**config.mk**
```make
export PLATFORM = ihp-sg13g2
export DESIGN_NAME = temp_ascii_fmt
export DESIGN_NICKNAME = d
export VERILOG_FILES = /design/src/rtl/temp_ascii_fmt_pkg.sv /design/src/rtl/temp_ascii_fmt_bcd.sv /design/src/rtl/temp_ascii_fmt.sv
export SDC_FILE = /design/constraint.sdc
export NUM_CORES = 1
export LEC_CHECK = 0
export BUFFER_PORTS_ARGS = -buffer_cell sg13g2_buf_2
export CELL_PAD_IN_SITES_DETAIL_PLACEMENT = 0
export CELL_PAD_IN_SITES_GLOBAL_PLACEMENT = 1
export CORE_MARGIN = 25
export CORE_UTILIZATION = 35
export DETAILED_ROUTE_END_ITERATION = 8
export PLACE_DENSITY_LB_ADDON = 0.1
export SLEW_MARGIN = 40
export SYNTH_ARGS = -nofsm -noshare
export SYNTH_HDL_FRONTEND = slang
export SYNTH_HIERARCHICAL = 1
export SYNTH_SLANG_ARGS = --single-unit
```
**constraint.sdc**
```tcl
create_clock -name clk -period 3.2 [get_ports clk]
set_input_delay 0.32 -clock clk [delete_from_list [all_inputs] [get_ports clk]]
set_output_delay 0.32 -clock clk [all_outputs]
set_load 0.02 [all_outputs]
```
**src/rtl/temp_ascii_fmt_pkg.sv**
```systemverilog
// Shared types, ASCII constants and the double-dabble step used by the
// temperature-to-ASCII formatter.
package temp_ascii_fmt_pkg;

  typedef enum logic [1:0] {
    ST_IDLE = 2'd0,
    ST_CONV = 2'd1,
    ST_SEND = 2'd2
  } state_e;

  localparam int TEMP_W    = 12;
  localparam int FIELD_LEN = 8;

  localparam logic [7:0] ASC_ZERO  = 8'h30;
  localparam logic [7:0] ASC_MINUS = 8'h2D;
  localparam logic [7:0] ASC_DOT   = 8'h2E;
  localparam logic [7:0] ASC_SPACE = 8'h20;

  // One shift-add-3 iteration on {hundreds, tens, ones, binary[7:0]}.
  function automatic logic [19:0] dd_step(input logic [19:0] sr);
    logic [19:0] t;
    t = sr;
    if (t[11:8]  >= 4'd5) t[11:8]  = t[11:8]  + 4'd3;
    if (t[15:12] >= 4'd5) t[15:12] = t[15:12] + 4'd3;
    if (t[19:16] >= 4'd5) t[19:16] = t[19:16] + 4'd3;
    return {t[18:0], 1'b0};
  endfunction

endpackage

```
**src/rtl/temp_ascii_fmt_bcd.sv**
```systemverilog
// 8-bit sequential double-dabble: one iteration per clock, eight in total.
// The first iteration runs on the start edge (the BCD part is zero then,
// so it is a plain shift); o_done pulses the cycle the digits are final.
module bin8_to_bcd_seq
  import temp_ascii_fmt_pkg::*;
(
  input  logic       clk,
  input  logic       reset,
  input  logic       i_start,
  input  logic [7:0] i_bin,
  output logic       o_done,
  output logic [3:0] o_hundreds,
  output logic [3:0] o_tens,
  output logic [3:0] o_ones
);

  logic [19:0] r_sr;
  logic [3:0]  r_cnt;
  logic        r_done;

  // Load-and-first-step on start, then count the remaining seven steps down.
  always_ff @(posedge clk) begin
    if (reset) begin
      r_sr   <= '0;
      r_cnt  <= '0;
      r_done <= 1'b0;
    end else begin
      r_done <= 1'b0;
      if (i_start) begin
        r_sr  <= dd_step({12'd0, i_bin});
        r_cnt <= 4'd7;
      end else if (r_cnt != 4'd0) begin
        r_sr  <= dd_step(r_sr);
        r_cnt <= r_cnt - 4'd1;
        if (r_cnt == 4'd1) r_done <= 1'b1;
      end
    end
  end

  assign o_done     = r_done;
  assign o_hundreds = r_sr[19:16];
  assign o_tens     = r_sr[15:12];
  assign o_ones     = r_sr[11:8];

endmodule

```
**src/rtl/temp_ascii_fmt.sv**
```systemverilog
// Formats a signed 12-bit temperature (LSB 1/16 degC) as "+ddd.d C" and
// streams the eight characters over a valid/ready handshake.
//   state   | meaning
//   ST_IDLE | waiting for a sample, temp_ready high
//   ST_CONV | integer part going through double-dabble
//   ST_SEND | streaming characters, index 0..7
module temp_ascii_fmt
  import temp_ascii_fmt_pkg::*;
#(
  parameter logic [7:0] UNIT_CHAR = 8'h43,
  parameter logic [7:0] PLUS_CHAR = 8'h2B
) (
  input  logic              clk,
  input  logic              reset,
  input  logic              temp_valid,
  output logic              temp_ready,
  input  logic [TEMP_W-1:0] temp_data,
  output logic              char_valid,
  input  logic              char_ready,
  output logic [7:0]        char_data,
  output logic              char_last,
  output logic              busy
);

  state_e      r_state;
  logic        r_sign;
  logic [3:0]  r_tenths;
  logic [2:0]  r_idx;
  logic [7:0]  r_char_data;
  logic        r_char_valid;
  logic        r_char_last;
  logic        r_busy;
  logic        r_temp_ready;

  logic [TEMP_W-1:0] w_mag;
  logic [7:0]        w_frac10;
  logic [3:0]        w_tenths;
  logic              w_accept;
  logic              w_bcd_done;
  logic [3:0]        w_hund;
  logic [3:0]        w_tens;
  logic [3:0]        w_ones;

  // 12'h800 negates to itself, which reads correctly as unsigned 2048.
  assign w_mag    = temp_data[TEMP_W-1] ? -temp_data : temp_data;
  assign w_frac10 = {4'd0, w_mag[3:0]} * 8'd10;
  assign w_tenths = 4'(w_frac10 >> 4);
  assign w_accept = temp_valid && r_temp_ready && (r_state == ST_IDLE);

  bin8_to_bcd_seq u_bcd (
    .clk        (clk),
    .reset      (reset),
    .i_start    (w_accept),
    .i_bin      (w_mag[11:4]),
    .o_done     (w_bcd_done),
    .o_hundreds (w_hund),
    .o_tens     (w_tens),
    .o_ones     (w_ones)
  );

  function automatic logic [7:0] f_char(input logic [2:0] idx);
    case (idx)
      3'd0:    f_char = r_sign ? ASC_MINUS : PLUS_CHAR;
      3'd1:    f_char = ASC_ZERO + {4'd0, w_hund};
      3'd2:    f_char = ASC_ZERO + {4'd0, w_tens};
      3'd3:    f_char = ASC_ZERO + {4'd0, w_ones};
      3'd4:    f_char = ASC_DOT;
      3'd5:    f_char = ASC_ZERO + {4'd0, r_tenths};
      3'd6:    f_char = ASC_SPACE;
      default: f_char = UNIT_CHAR;
    endcase
  endfunction

  // Control FSM; every output is a register so char_data holds under stall.
  always_ff @(posedge clk) begin
    if (reset) begin
      r_state      <= ST_IDLE;
      r_sign       <= 1'b0;
      r_tenths     <= '0;
      r_idx        <= '0;
      r_char_data  <= 8'h00;
      r_char_valid <= 1'b0;
      r_char_last  <= 1'b0;
      r_busy       <= 1'b0;
      r_temp_ready <= 1'b0;
    end else begin
      case (r_state)
        ST_IDLE: begin
          r_temp_ready <= 1'b1;
          if (w_accept) begin
            r_sign       <= temp_data[TEMP_W-1];
            r_tenths     <= w_tenths;
            r_temp_ready <= 1'b0;
            r_busy       <= 1'b1;
            r_state      <= ST_CONV;
          end
        end
        ST_CONV: begin
          if (w_bcd_done) begin
            r_state      <= ST_SEND;
            r_idx        <= 3'd0;
            r_char_data  <= f_char(3'd0);
            r_char_valid <= 1'b1;
            r_char_last  <= 1'b0;
          end
        end
        ST_SEND: begin
          if (r_char_valid && char_ready) begin
            if (r_idx == 3'(FIELD_LEN - 1)) begin
              r_state      <= ST_IDLE;
              r_char_valid <= 1'b0;
              r_char_last  <= 1'b0;
              r_busy       <= 1'b0;
              r_temp_ready <= 1'b1;
            end else begin
              r_idx       <= r_idx + 3'd1;
              r_char_data <= f_char(r_idx + 3'd1);
              r_char_last <= (r_idx == 3'(FIELD_LEN - 2));
            end
          end
        end
        default: r_state <= ST_IDLE;
      endcase
    end
  end

  assign temp_ready = r_temp_ready;
  assign char_valid = r_char_valid;
  assign char_data  = r_char_data;
  assign char_last  = r_char_last;
  assign busy       = r_busy;

endmodule

```
# --- Word level (Yosys, flattened, before mapping) ---
# Cells that the tools add are included.
word_totals:
  ff_bits: 46
  out_inout_bits: 12
  word_cells: 101
classes:
  muxes: 38
  addsub: 10
  n_lt_le_gt_ge: 3
  n_reduce_logical: 18
  n_bitwise: 1
  eq_ne: 16
  multipliers: 1
ops:
  columns: ["operator", "n"]
  rows:
  - ["one-hot mux 7 bit (7 select lines)", 1]
  - ["adder 6 x 4 -> 7 bit (first input constant)", 4]
  - ["2-to-1 mux 8 bit", 3]
  - ["2-to-1 mux 3 bit", 7]
  - ["2-to-1 mux 9 bit", 2]
  - ["one-hot mux 8 bit (2 select lines)", 1]
  - ["AND reduction 4 bit", 4]
  - ["== test 3 bit (second input constant)", 5]
  - [">= comparator 4 x 3 -> 1 bit (second input constant)", 3]
  - ["2-to-1 mux 12 bit", 1]
  - ["negator 12 bit", 1]
  - ["2-to-1 mux 1 bit", 11]
  - ["adder 4 x 2 -> 4 bit (second input constant)", 2]
  - ["2-to-1 mux 2 bit", 4]
  - ["2-to-1 mux 4 bit", 2]
  - ["one-hot mux 1 bit (2 select lines)", 4]
  - ["multiplier 4 x 3 -> 7 bit (second input constant)", 1]
  - ["== test 3 x 2 -> 1 bit (second input constant)", 2]
  - ["inequality test 2 bit (second input constant)", 3]
  - ["one-hot mux 2 bit (3 select lines)", 1]
  - ["one-hot mux 3 bit (2 select lines)", 1]
  - ["AND reduction 3 bit", 2]
  - ["nonzero test 2 bit", 3]
  - ["== test 4 x 1 -> 1 bit (second input constant)", 1]
  - ["15 further kinds", 18]

# --- Depth between registers and ports, before layout ---
# Gate-level depths: netlist of run 1.
logic_depth:
  ltp_word: 6
  mapped_depth: 9
  mapped_depth_nobuf: 8

# --- Hierarchy ---
# Netlist of run 1, hierarchy kept.
by_module_without_submodules:
  columns: ["module", "seq_area_each_um2", "cells_each", "area_each_um2", "instances"]
  rows:
  - ["temp_ascii_fmt", 1028.8, 188, 2637.9, 1]
  - ["bin8_to_bcd_seq", 1175.7, 154, 2422.1, 1]

# --- Worst setup path before layout of run 1 ---
# No wires, ideal clock.
synth_path:
  path_kind: "in2reg"
  startpoint: "input temp_data[2]"
  endpoint: "register u_bcd.r_sr[7]"
  t_arrival_ns: 1.192
  cell_stages: 9
  path_slack_ns: 1.886
  path_buffers: 1
  cell_sequence: "buf_8 -> or4_1 -> nor4_2 -> nand3_1 -> nand2_1 -> xnor2_1 -> nand2b_1 -> o21ai_1 -> nor2_1"
synth_between:
  elab_chain_cells: 3
synth_lines:
  columns: ["item", "line", "rtl"]
  rows:
  - ["start: declaration", "temp_ascii_fmt.sv:17", "input logic [TEMP_W-1:0] temp_data,"]
  - ["negator 12 bit", "temp_ascii_fmt.sv:45", "assign w_mag = temp_data[TEMP_W-1] ? -temp_data : temp_data;"]
  - ["2-to-1 mux 12 bit", "temp_ascii_fmt.sv:45", null]
  - ["named net w_mag[10]", "temp_ascii_fmt.sv:35", "logic [TEMP_W-1:0] w_mag;"]
  - ["2-to-1 mux 9 bit", "temp_ascii_fmt_bcd.sv:29", "if (i_start) begin"]
  - ["end signal: assignment", "temp_ascii_fmt_bcd.sv:30", "r_sr <= dd_step({12'd0, i_bin});"]
  - ["end signal: assignment", "temp_ascii_fmt_bcd.sv:33", "r_sr <= dd_step(r_sr);"]
  - ["end: declaration", "temp_ascii_fmt_bcd.sv:17", "logic [19:0] r_sr;"]
# The timed path passes the listed nets, and every way through them passes these cells.
# A chain may end at the register's enable or synchronous reset.

# --- Worst setup path in the final report of run 1 ---
layout_path:
  startpoint: "register u_bcd.r_cnt[2]"
  endpoint: "register u_bcd.r_sr[4]"
layout_between:
  elab_chain_cells: 2
layout_lines:
  columns: ["item", "line", "rtl"]
  rows:
  - ["start: declaration", "temp_ascii_fmt_bcd.sv:18", "logic [3:0] r_cnt;"]
  - ["start signal: assignment", "temp_ascii_fmt_bcd.sv:34", "r_cnt <= r_cnt - 4'd1;"]
  - ["nonzero test 4 bit", "temp_ascii_fmt_bcd.sv:32", "end else if (r_cnt != 4'd0) begin"]
  - ["nonzero test 2 bit (no source line)", null, null]
# No other way between the ends.

==> results.txt, run 1 <==
Die Area -> 29000 um^2
Flop pwr share -> 67.7%
DP HPWL -> 7.08 mm
Hold WC Path Type -> in2reg
Die H -> 170 um
Worst VDD drop -> 1.18 mV
Setup TNS -> 0 ns
Xor and xnor area share after synthesis -> 2.87%
Maximum clock rate -> 749 MHz
Number of max-cap violations -> 0
WP data required -> 3.31 ns
Leakage power total -> 536 nW
Crit path launch -> u_bcd/r_cnt[2]$_SDFFE_PP0P_
Buffers & Inverters on Critical Path -> 1
FF-to-FF path depth -> 5
Ranking of synthesized cells by area -> dfrbpq_1 44%, a21oi_1 6.5%, o21ai_1 5.7%
Worst hold stages -> 2
Final setup vio count -> 0
Mux cell area share after synthesis -> 4.77%
Slew Viols, Final -> 0
RSZ-0062 raised after global routing -> no
Status -> completed
First-pass GRT wire length -> 15.1 mm
Number of global-route vias before repair -> 2476
Max-fanout violation count -> 0
CP delay by family, top -> simple AND/OR/NAND/NOR gates
Area delta synth->final -> 11.0%
Top-area cell type share of the netlist area -> 43.6%
Worst-path clk slew -> 0.05 ns
PwrDens -> 219 nW/um^2
Final Net Count -> 430
Wirelength per Cell -> 21.8 um
Distinct cells, synth -> 37
Worst hold slack -> 0.221 ns
Starting Density -> 36.1%
Share of cells above drive strength 1 -> 10.4%
Final Skew -> 0.00782 ns
Cells after Synth -> 342
CTS hold repair buffers -> 0
CP Launch Type -> flop
Crit. End Element -> flop
Crit Path Category -> reg2reg
Worst R2R End -> u_bcd/r_sr[4]$_SDFFE_PP0P_
DRC Markers -> 0
Final hold violations -> 0
DR iter-0 viols -> 141
# H-tree levels -> 3
Logic pwr share -> 13.0%
Sink Count -> 45
Internal power -> 0.985 mW
CTS tree -> done
Hold Crit Start -> reset
Setup Buffers After CTS -> 0
Sw Pwr -> 0.247 mW
Mean post-synth cell area -> 14.8 um^2
Hold path endpoint -> u_bcd/r_sr[1]$_SDFFE_PP0P_
Worst skew pair latency -> 0.23 ns
Area leader, netlist -> dfrbpq_1
Largest family of logic cells by synthesized area -> simple AND/OR/NAND/NOR gates
Clk buf depth -> 2
Compound-Gate Fraction of Synth Area -> 15.8%
CTS Buf Count -> 9
GRT Total Usage -> 4.53%
Worst slew pin tran -> 0.350 ns
Vias per std cell -> 5.64
Yosys reg bits -> 45
Critical Path Max Stage Delay -> 0.34 ns
Boundary Pins -> 28
CP cell instances -> nor4_2, buf_1, mux2_2, o21ai_1, nor2_1
Critical Path Fanout Max -> 7
Initial antenna violation count -> 0
Simple-Gate Fraction of Synth Area -> 24.5%
Routability cong. -> 0.489
Mapped Area -> 5060 um^2
Routed WL -> 9.04 mm
Reg-to-Reg Start -> u_bcd/r_cnt[2]$_SDFFE_PP0P_
Net Sw Frac -> 20.0%
Clock share of power -> 19.3%
N_diodes -> 0
Die Wd -> 170 um
Arr. time, crit path -> 1.45 ns
Period utilization -> 41.7%
CTS Root Cell -> buf_4
CTS resizes -> 0
Seq/Total Area, Yosys -> 43.6%
# port buffers -> 26
ANT nets after route -> 0
R2R Setup Slk -> 1.87 ns
Gr ovfl total -> 0
Rel. slew slack -> 86.0%
Largest net degree at the start of global routing -> 9
Tmin final -> 1.33 ns
Synth Warn # -> 4
FP Rows -> 31
# Taps -> 0
Core ar. -> 14000 um^2
Total number of vias -> 2339
First-pass DRT Iterations -> 4
Slowest cell on crit path -> nor4_2
## area by class of cell
| type | instances | area (um^2) |
|---|---|---|
| fill | 916 | 8390 |
| multi-input combinational | 244 | 2430 |
| sequential | 45 | 2200 |
| timing repair buffer | 48 | 396 |
| tie | 46 | 334 |
| clock buffer | 9 | 131 |
| inverter | 20 | 109 |
| clock inverter | 3 | 16.3 |
## sequential cells by signal, summed over array words and instances, names as in the netlist
register	cells
busy	1
char_data	7
char_last	1
char_valid	1
r_idx	3
r_sign	1
r_state	2
r_tenths	4
temp_ready	1
u_bcd/o_done	1
u_bcd/r_cnt	4
u_bcd/r_sr	19
## Yosys cell counts, drive strengths merged
cell type and n:
buf 29, a21oi 36, nor3 18, xor2 1, nor4 5, or2 6, or3 3, nand2b 12
and2 5, or4 3, inv 20, and3 1, nand2 14, dfrbpq 45, nand3b 2, nand3 17
a22oi 7, and4 1, tiehi 2, o21ai 32, mux2 13, tielo 1, nor2 39, nand4 2
a221oi 3, nor2b 10, dlygate4sd1 1, xnor2 9, a21o 5
## metrics by stage
stage	cells	area (um^2)	setup WS [ns]	total power, mW	utilization (%)
2_1_floorplan	385	5370	1.89	0.973	-
3_3_place_gp	403	5470	1.71	1.00	39.1
3_5_place_dp	403	5470	1.69	1.00	39.1
4_1_cts	415	5620	1.86	1.24	40.1
5_1_grt	415	5620	1.71	1.29	40.1
6_report	415	5620	1.87	1.23	40.1
## power groups by stage
| stage | logic, mW | registers, mW | clock network [mW] |
|---|---|---|---|
| after floorplan | 0.136 | 0.837 | 0 |
| after global placement | 0.159 | 0.845 | 0 |
| after detailed placement | 0.159 | 0.846 | 0 |
| after CTS | 0.160 | 0.835 | 0.249 |
| after global routing | 0.183 | 0.838 | 0.272 |
| final | 0.160 | 0.835 | 0.238 |
## layout by cell type, fill, tap and decap left out, types with 10 or more instances in the layout
cell	netlist	layout
a21oi_1	36	36
buf_1	19	22
buf_2	5	26
dfrbpq_1	45	45
inv_1	20	23
mux2_1	10	10
nand2_1	14	14
nand2b_1	12	12
nand3_1	17	17
nor2_1	39	39
nor3_1	18	18
o21ai_1	32	32
tiehi	2	45
## kinds of logic (layout without fill, tap and decap cells)
kind of cell / Yosys count / count (layout)
other: 3 / 46
xor gates and xnor gates: 10 / 10
buffers and inverters: 50 / 80
and+or+nand+nor: 138 / 138
AOI/OAI and AO/OA: 83 / 83
DFF: 45 / 45
muxes: 13 / 13
## worst max path at each step
stage / to / cells past startpoint / slack, ns
detailed placement: u_bcd/r_sr[3]$_SDFFE_PP0P_ / 9 / 1.69
CTS: u_bcd/r_sr[4]$_SDFFE_PP0P_ / 5 / 1.86
global placement: u_bcd/r_sr[2]$_SDFFE_PP0P_ / 9 / 1.71
finish: u_bcd/r_sr[4]$_SDFFE_PP0P_ / 5 / 1.87
global route: u_bcd/r_sr[2]$_SDFFE_PP0P_ / 8 / 1.71
floorplan: u_bcd/r_sr[7]$_SDFFE_PP0P_ / 9 / 1.89
## metal layers
metal   track usage [%]  wire [um]
Metal5                0          0
Metal2             11.1       4850
Metal3             7.46       4130
Metal4                0         58
## worst reg2reg max path, delay by kind of cell (launching register included)
| family | cells | stage delay, ns |
|---|---|---|
| muxes | 1 | 0.23 |
| and+or+nand+nor | 2 | 0.38 |
| DFF | 1 | 0.24 |
| buffers and inverters | 1 | 0.27 |
| AOI/OAI and AO/OA | 1 | 0.10 |
No activity file was read; power rests on OpenSTA's default activity.
==> run 2, diff against run 1 <==
==> constraint.sdc (replaced) <==
create_clock -name clk -period 1.3 [get_ports clk]
set_input_delay 0.13 -clock clk [delete_from_list [all_inputs] [get_ports clk]]
set_output_delay 0.13 -clock clk [all_outputs]
set_load 0.02 [all_outputs]
==> results.txt, run 2 (synthesis gave the netlist of run 1 again) <==
DRC Markers -> 0
Final Net Count -> 441
First-pass DRT Iterations -> 4
Status -> completed
Multi-input gate area -> 2430 um^2
Area delta synth->final -> 13.1%
Core ar. -> 14000 um^2
# Taps -> 0
Clk buf depth -> 2
Rel. slew slack -> 90.5%
Die H -> 170 um
N_diodes -> 0
Worst VDD drop -> 4.17 mV
CTS resizes -> 0
Tot Pwr -> 3.05 mW
# port buffers -> 26
FP Rows -> 31
Initial antenna violation count -> 0
Tmin final -> 1.15 ns
Hold WC Path Type -> in2reg
CTS tree -> done
DP HPWL -> 6.98 mm
Critical Path Fanout Max -> 8
Commonest non-fill, non-tap cells in the layout -> 45 x dfrbpq_1, 45 x tiehi, 39 x nor2_1
Largest net degree at the start of global routing -> 9
Arr. time, crit path -> 1.27 ns
Setup Buffers After CTS -> 0
CTS Root Cell -> buf_4
Filler cells -> 926
Crit. End Element -> flop
Routability cong. -> 0.492
First-pass GRT wire length -> 14.9 mm
Total number of vias -> 2411
Worst skew pair latency -> 0.23 ns
Routed WL -> 9.06 mm
Boundary Pins -> 28
Final core utilization -> 40.8%
Setup TNS -> 0 ns
Maximum clock rate -> 868 MHz
Final Skew -> 0.00543 ns
Share of cells above drive strength 1 -> 11.3%
Max-fanout violation count -> 0
Worst-path clk slew -> 0.05 ns
DR iter-0 viols -> 134
Number of max-cap violations -> 0
Crit Path Category -> reg2reg
Leakage power total -> 528 nW
RSZ-0062 raised after global routing -> no
ANT nets after route -> 0
Vias per std cell -> 5.66
Die Area -> 29000 um^2
Slew Viols, Final -> 0
Gr ovfl total -> 0
Max reg flops -> 19
Starting Density -> 36.1%
CP Launch Type -> flop
Final setup vio count -> 0
Wirelength per Cell -> 21.3 um
WP data required -> 1.42 ns
GRT Total Usage -> 4.45%
Worst slew pin tran -> 0.239 ns
Final hold violations -> 0
Period utilization -> 88.6%
Number of global-route vias before repair -> 2505
CTS hold repair buffers -> 0
Sink Count -> 45
Die Wd -> 170 um
# H-tree levels -> 3
FF+latch area -> 2200 um^2
PwrDens -> 533 nW/um^2
Most flops, register -> u_bcd/r_sr
CTS Buf Count -> 9
run 2: changes by cell type in the layout (fill, tap and decap cells not counted):
cell,change
buf_1,+6
buf_2,+4
buf_8,+1
run 2: final timing paths:
check	slack [ns]	start	cells after the start	to
min	0.08	reset	2	r_sign$_SDFFE_PP0P_
max	0.15	temp_ready$_SDFFE_PP0P_	8	u_bcd/r_sr[1]$_SDFFE_PP0P_
min reg2reg	0.30	char_data[4]$_SDFFE_PP0P_	2	char_data[4]$_SDFFE_PP0P_
max reg2reg	0.15	temp_ready$_SDFFE_PP0P_	8	u_bcd/r_sr[1]$_SDFFE_PP0P_
run 2: routing by layer:
| layer | vias up | track usage, % | wire [um] |
|---|---|---|---|
| Metal1 | 1324 | - | - |
| Metal5 | - | 0 | 0 |
| Metal3 | 14 | 7.51 | 4240 |
| Metal4 | 0 | 0 | 50 |
| Metal2 | 1073 | 10.6 | 4770 |
run 2: critical path, stage by stage, from the launching register on:
cell and delay (ns):
dfrbpq_1 0.20, nand2_1 0.10, or3_1 0.16, inv_1 0.13, buf_2 0.17, buf_2 0.13, nor2b_1 0.04, a22oi_1 0.07
nor2_1 0.05
run 2: layout make-up:
type	instances	area share [%]
multi-input cells	244	42.4
clock inverters	3	0.285
inverters	20	1.90
flip-flops and latches	45	38.5
clock buffers	9	2.28
tie cells	46	5.84
repair buffers	59	8.72
run 2: metrics by stage:
step / hold slack (ns) / setup slack [ns] / instance area, um^2 / std cells
floorplan: 0.183 / 0.176 / 5370 / 385
global placement: 0.285 / 0.0836 / 5570 / 414
detailed placement: 0.287 / 0.0876 / 5570 / 414
CTS: 0.0837 / 0.135 / 5720 / 426
global route: 0.0844 / 0.0303 / 5720 / 426
finish: 0.0791 / 0.149 / 5720 / 426
run 2: where the power goes:
part / total [mW] / internal [mW] / switching [mW]
Combinational: 0.409 / 0.190 / 0.219
Sequential: 2.05 / 1.99 / 0.0670
Clock: 0.585 / 0.262 / 0.323
Total: 3.05 / 2.44 / 0.608
==> run 3, diff against run 2 <==
--- a/config.mk
+++ b/config.mk
@@ -9,8 +9,9 @@
 export CELL_PAD_IN_SITES_DETAIL_PLACEMENT = 0
 export CELL_PAD_IN_SITES_GLOBAL_PLACEMENT = 1
 export CORE_MARGIN = 25
-export CORE_UTILIZATION = 35
+export CORE_UTILIZATION = 51
 export DETAILED_ROUTE_END_ITERATION = 8
+export MAX_ROUTING_LAYER = Metal4
 export PLACE_DENSITY_LB_ADDON = 0.1
 export SLEW_MARGIN = 40
 export SYNTH_ARGS = -nofsm -noshare
==> constraint.sdc (replaced) <==
create_clock -name clk -period 1.43 [get_ports clk]
set_input_delay 0.143 -clock clk [delete_from_list [all_inputs] [get_ports clk]]
set_output_delay 0.143 -clock clk [all_outputs]
set_load 0.02 [all_outputs]
==> results.txt, run 3 (synthesis gave the netlist of run 1 again) <==
Status -> completed
Slew Viols, Final -> 0
Critical Path Fanout Max -> 7
FF-to-FF path depth -> 5
Die Area -> 22400 um^2
# port buffers -> 26
Routed WL -> 8.33 mm
First-pass DRT Iterations -> 4
Final Net Count -> 435
Post-route cell area -> 5660 um^2
Maximum clock rate -> 841 MHz
Share of cells above drive strength 1 -> 11.0%
DP HPWL -> 6.46 mm
Worst VDD drop -> 2.32 mV
Worst-path clk slew -> 0.05 ns
Max-fanout violation count -> 0
Core ar. -> 9340 um^2
GRT Total Usage -> 7.54%
CP cell instances -> nor2b_2, and3_1, a21o_2, and4_1, nor3_1
CP Launch Type -> flop
Routability cong. -> 0.588
Starting Density -> 54.2%
Clk buf depth -> 2
Worst setup margin -> 0.240 ns
Worst slew pin tran -> 0.251 ns
Flop pwr share -> 68.0%
Worst R2R End -> char_data[3]$_SDFFE_PP0P_
Worst skew pair latency -> 0.23 ns
Internal power -> 2.21 mW
Reg-to-Reg Start -> r_state[1]$_SDFFE_PP0P_
CTS Buf Count -> 9
Placed inst area -> 5520 um^2
Die H -> 150 um
Largest net degree at the start of global routing -> 9
Hold Crit Start -> reset
Filler cells -> 540
Total number of vias -> 2339
CTS resizes -> 0
Final hold violations -> 0
CTS hold repair buffers -> 0
Logic pwr share -> 13.2%
DRC Markers -> 0
N_diodes -> 0
Crit. End Element -> flop
Final setup vio count -> 0
Critical Path Max Stage Delay -> 0.25 ns
Number of max-cap violations -> 0
Number of global-route vias before repair -> 2386
Worst hold stages -> 2
CP delay by family, top -> simple AND/OR/NAND/NOR gates
# H-tree levels -> 3
First-pass GRT wire length -> 14.0 mm
PwrDens -> 484 nW/um^2
Net Sw Frac -> 19.3%
RSZ-0062 raised after global routing -> no
Gr ovfl total -> 0
Slowest cell on crit path -> dfrbpq_1
Buffers & Inverters on Critical Path -> 0
FP Rows -> 25
Tot Pwr -> 2.74 mW
Vias per std cell -> 5.57
Period utilization -> 83.2%
# Taps -> 0
Pre-CTS setup slack -> 0.163 ns
Crit Path Category -> reg2reg
Hold WC Path Type -> in2reg
Leakage power total -> 246 nW
Setup Buffers After CTS -> 0
ANT nets after route -> 0
WP data required -> 1.54 ns
Most flops, register -> u_bcd/r_sr
Die Wd -> 150 um
DR iter-0 viols -> 114
Sink Count -> 45
Commonest non-fill, non-tap cells in the layout -> 45 x dfrbpq_1, 45 x tiehi, 39 x nor2_1
Hold path endpoint -> u_bcd/r_cnt[1]$_SDFFE_PP0P_
Area delta synth->final -> 11.9%
Setup TNS -> 0 ns
Worst hold slack -> 0.110 ns
Wirelength per Cell -> 19.8 um
R2R Setup Slk -> 0.24 ns
Initial antenna violation count -> 0
Max reg flops -> 19
CTS Root Cell -> buf_4
Arr. time, crit path -> 1.30 ns
Sw Pwr -> 0.530 mW
Final Skew -> 0.00431 ns
Boundary Pins -> 28
CTS tree -> done
Clock share of power -> 18.7%
Rel. slew slack -> 90.0%
Tmin final -> 1.19 ns
==> run 3: cell count changes in the layout (fill, tap and decap cells not counted), sizes merged <==
cell  change
buf       -6
==> run 3: routing by layer <==
layer / track usage, % / wire, um / vias to the layer above
Metal1: - / - / 1303
Metal3: 8.49 / 3700 / 24
Metal4: 0 / 87 / 0
Metal5: - / 0 / -
Metal2: 13.9 / 4550 / 1012
==> run 3: worst max path at each step <==
stage                                  startpoint                    endpoint  slack (ns)  depth (start not counted)
final                     r_state[1]$_SDFFE_PP0P_   char_data[3]$_SDFFE_PP0P_        0.24                          5
after global routing      r_state[1]$_SDFFE_PP0P_       r_idx[2]$_SDFFE_PP0P_        0.15                          5
after CTS                 r_state[1]$_SDFFE_PP0P_   char_data[3]$_SDFFE_PP0P_        0.24                          5
after detailed placement             temp_data[0]  u_bcd/r_sr[7]$_SDFFE_PP0P_        0.16                          9
after global placement               temp_data[0]  u_bcd/r_sr[7]$_SDFFE_PP0P_        0.19                          9
after floorplan                      temp_data[2]  u_bcd/r_sr[7]$_SDFFE_PP0P_        0.29                          9
==> run 3: cell type report <==
class,instances,area (um^2),share of cell area (%)
Clock buffer,9,131,2.31
Tie cell,46,334,5.89
Clock inverter,3,16.3,0.288
Timing Repair Buffer,53,443,7.82
Inverter,20,109,1.92
Sequential cell,45,2200,38.9
Multi-Input combinational cell,244,2430,42.9
==> run 3: per-stage QoR <==
step / cells / utilization (%)
4_1_cts: 420 / 60.6
3_5_place_dp: 408 / 59.0
3_3_place_gp: 408 / 59.0
2_1_floorplan: 385 / -
6_report: 420 / 60.6
5_1_grt: 420 / 60.6
==> run 3: power by group through the flow <==
stage	combinational, mW	sequential, mW	clock, mW
after floorplan	0.305	1.87	0
after global placement	0.354	1.89	0
after detailed placement	0.358	1.89	0
after CTS	0.361	1.87	0.536
after global routing	0.406	1.87	0.584
final	0.363	1.87	0.513
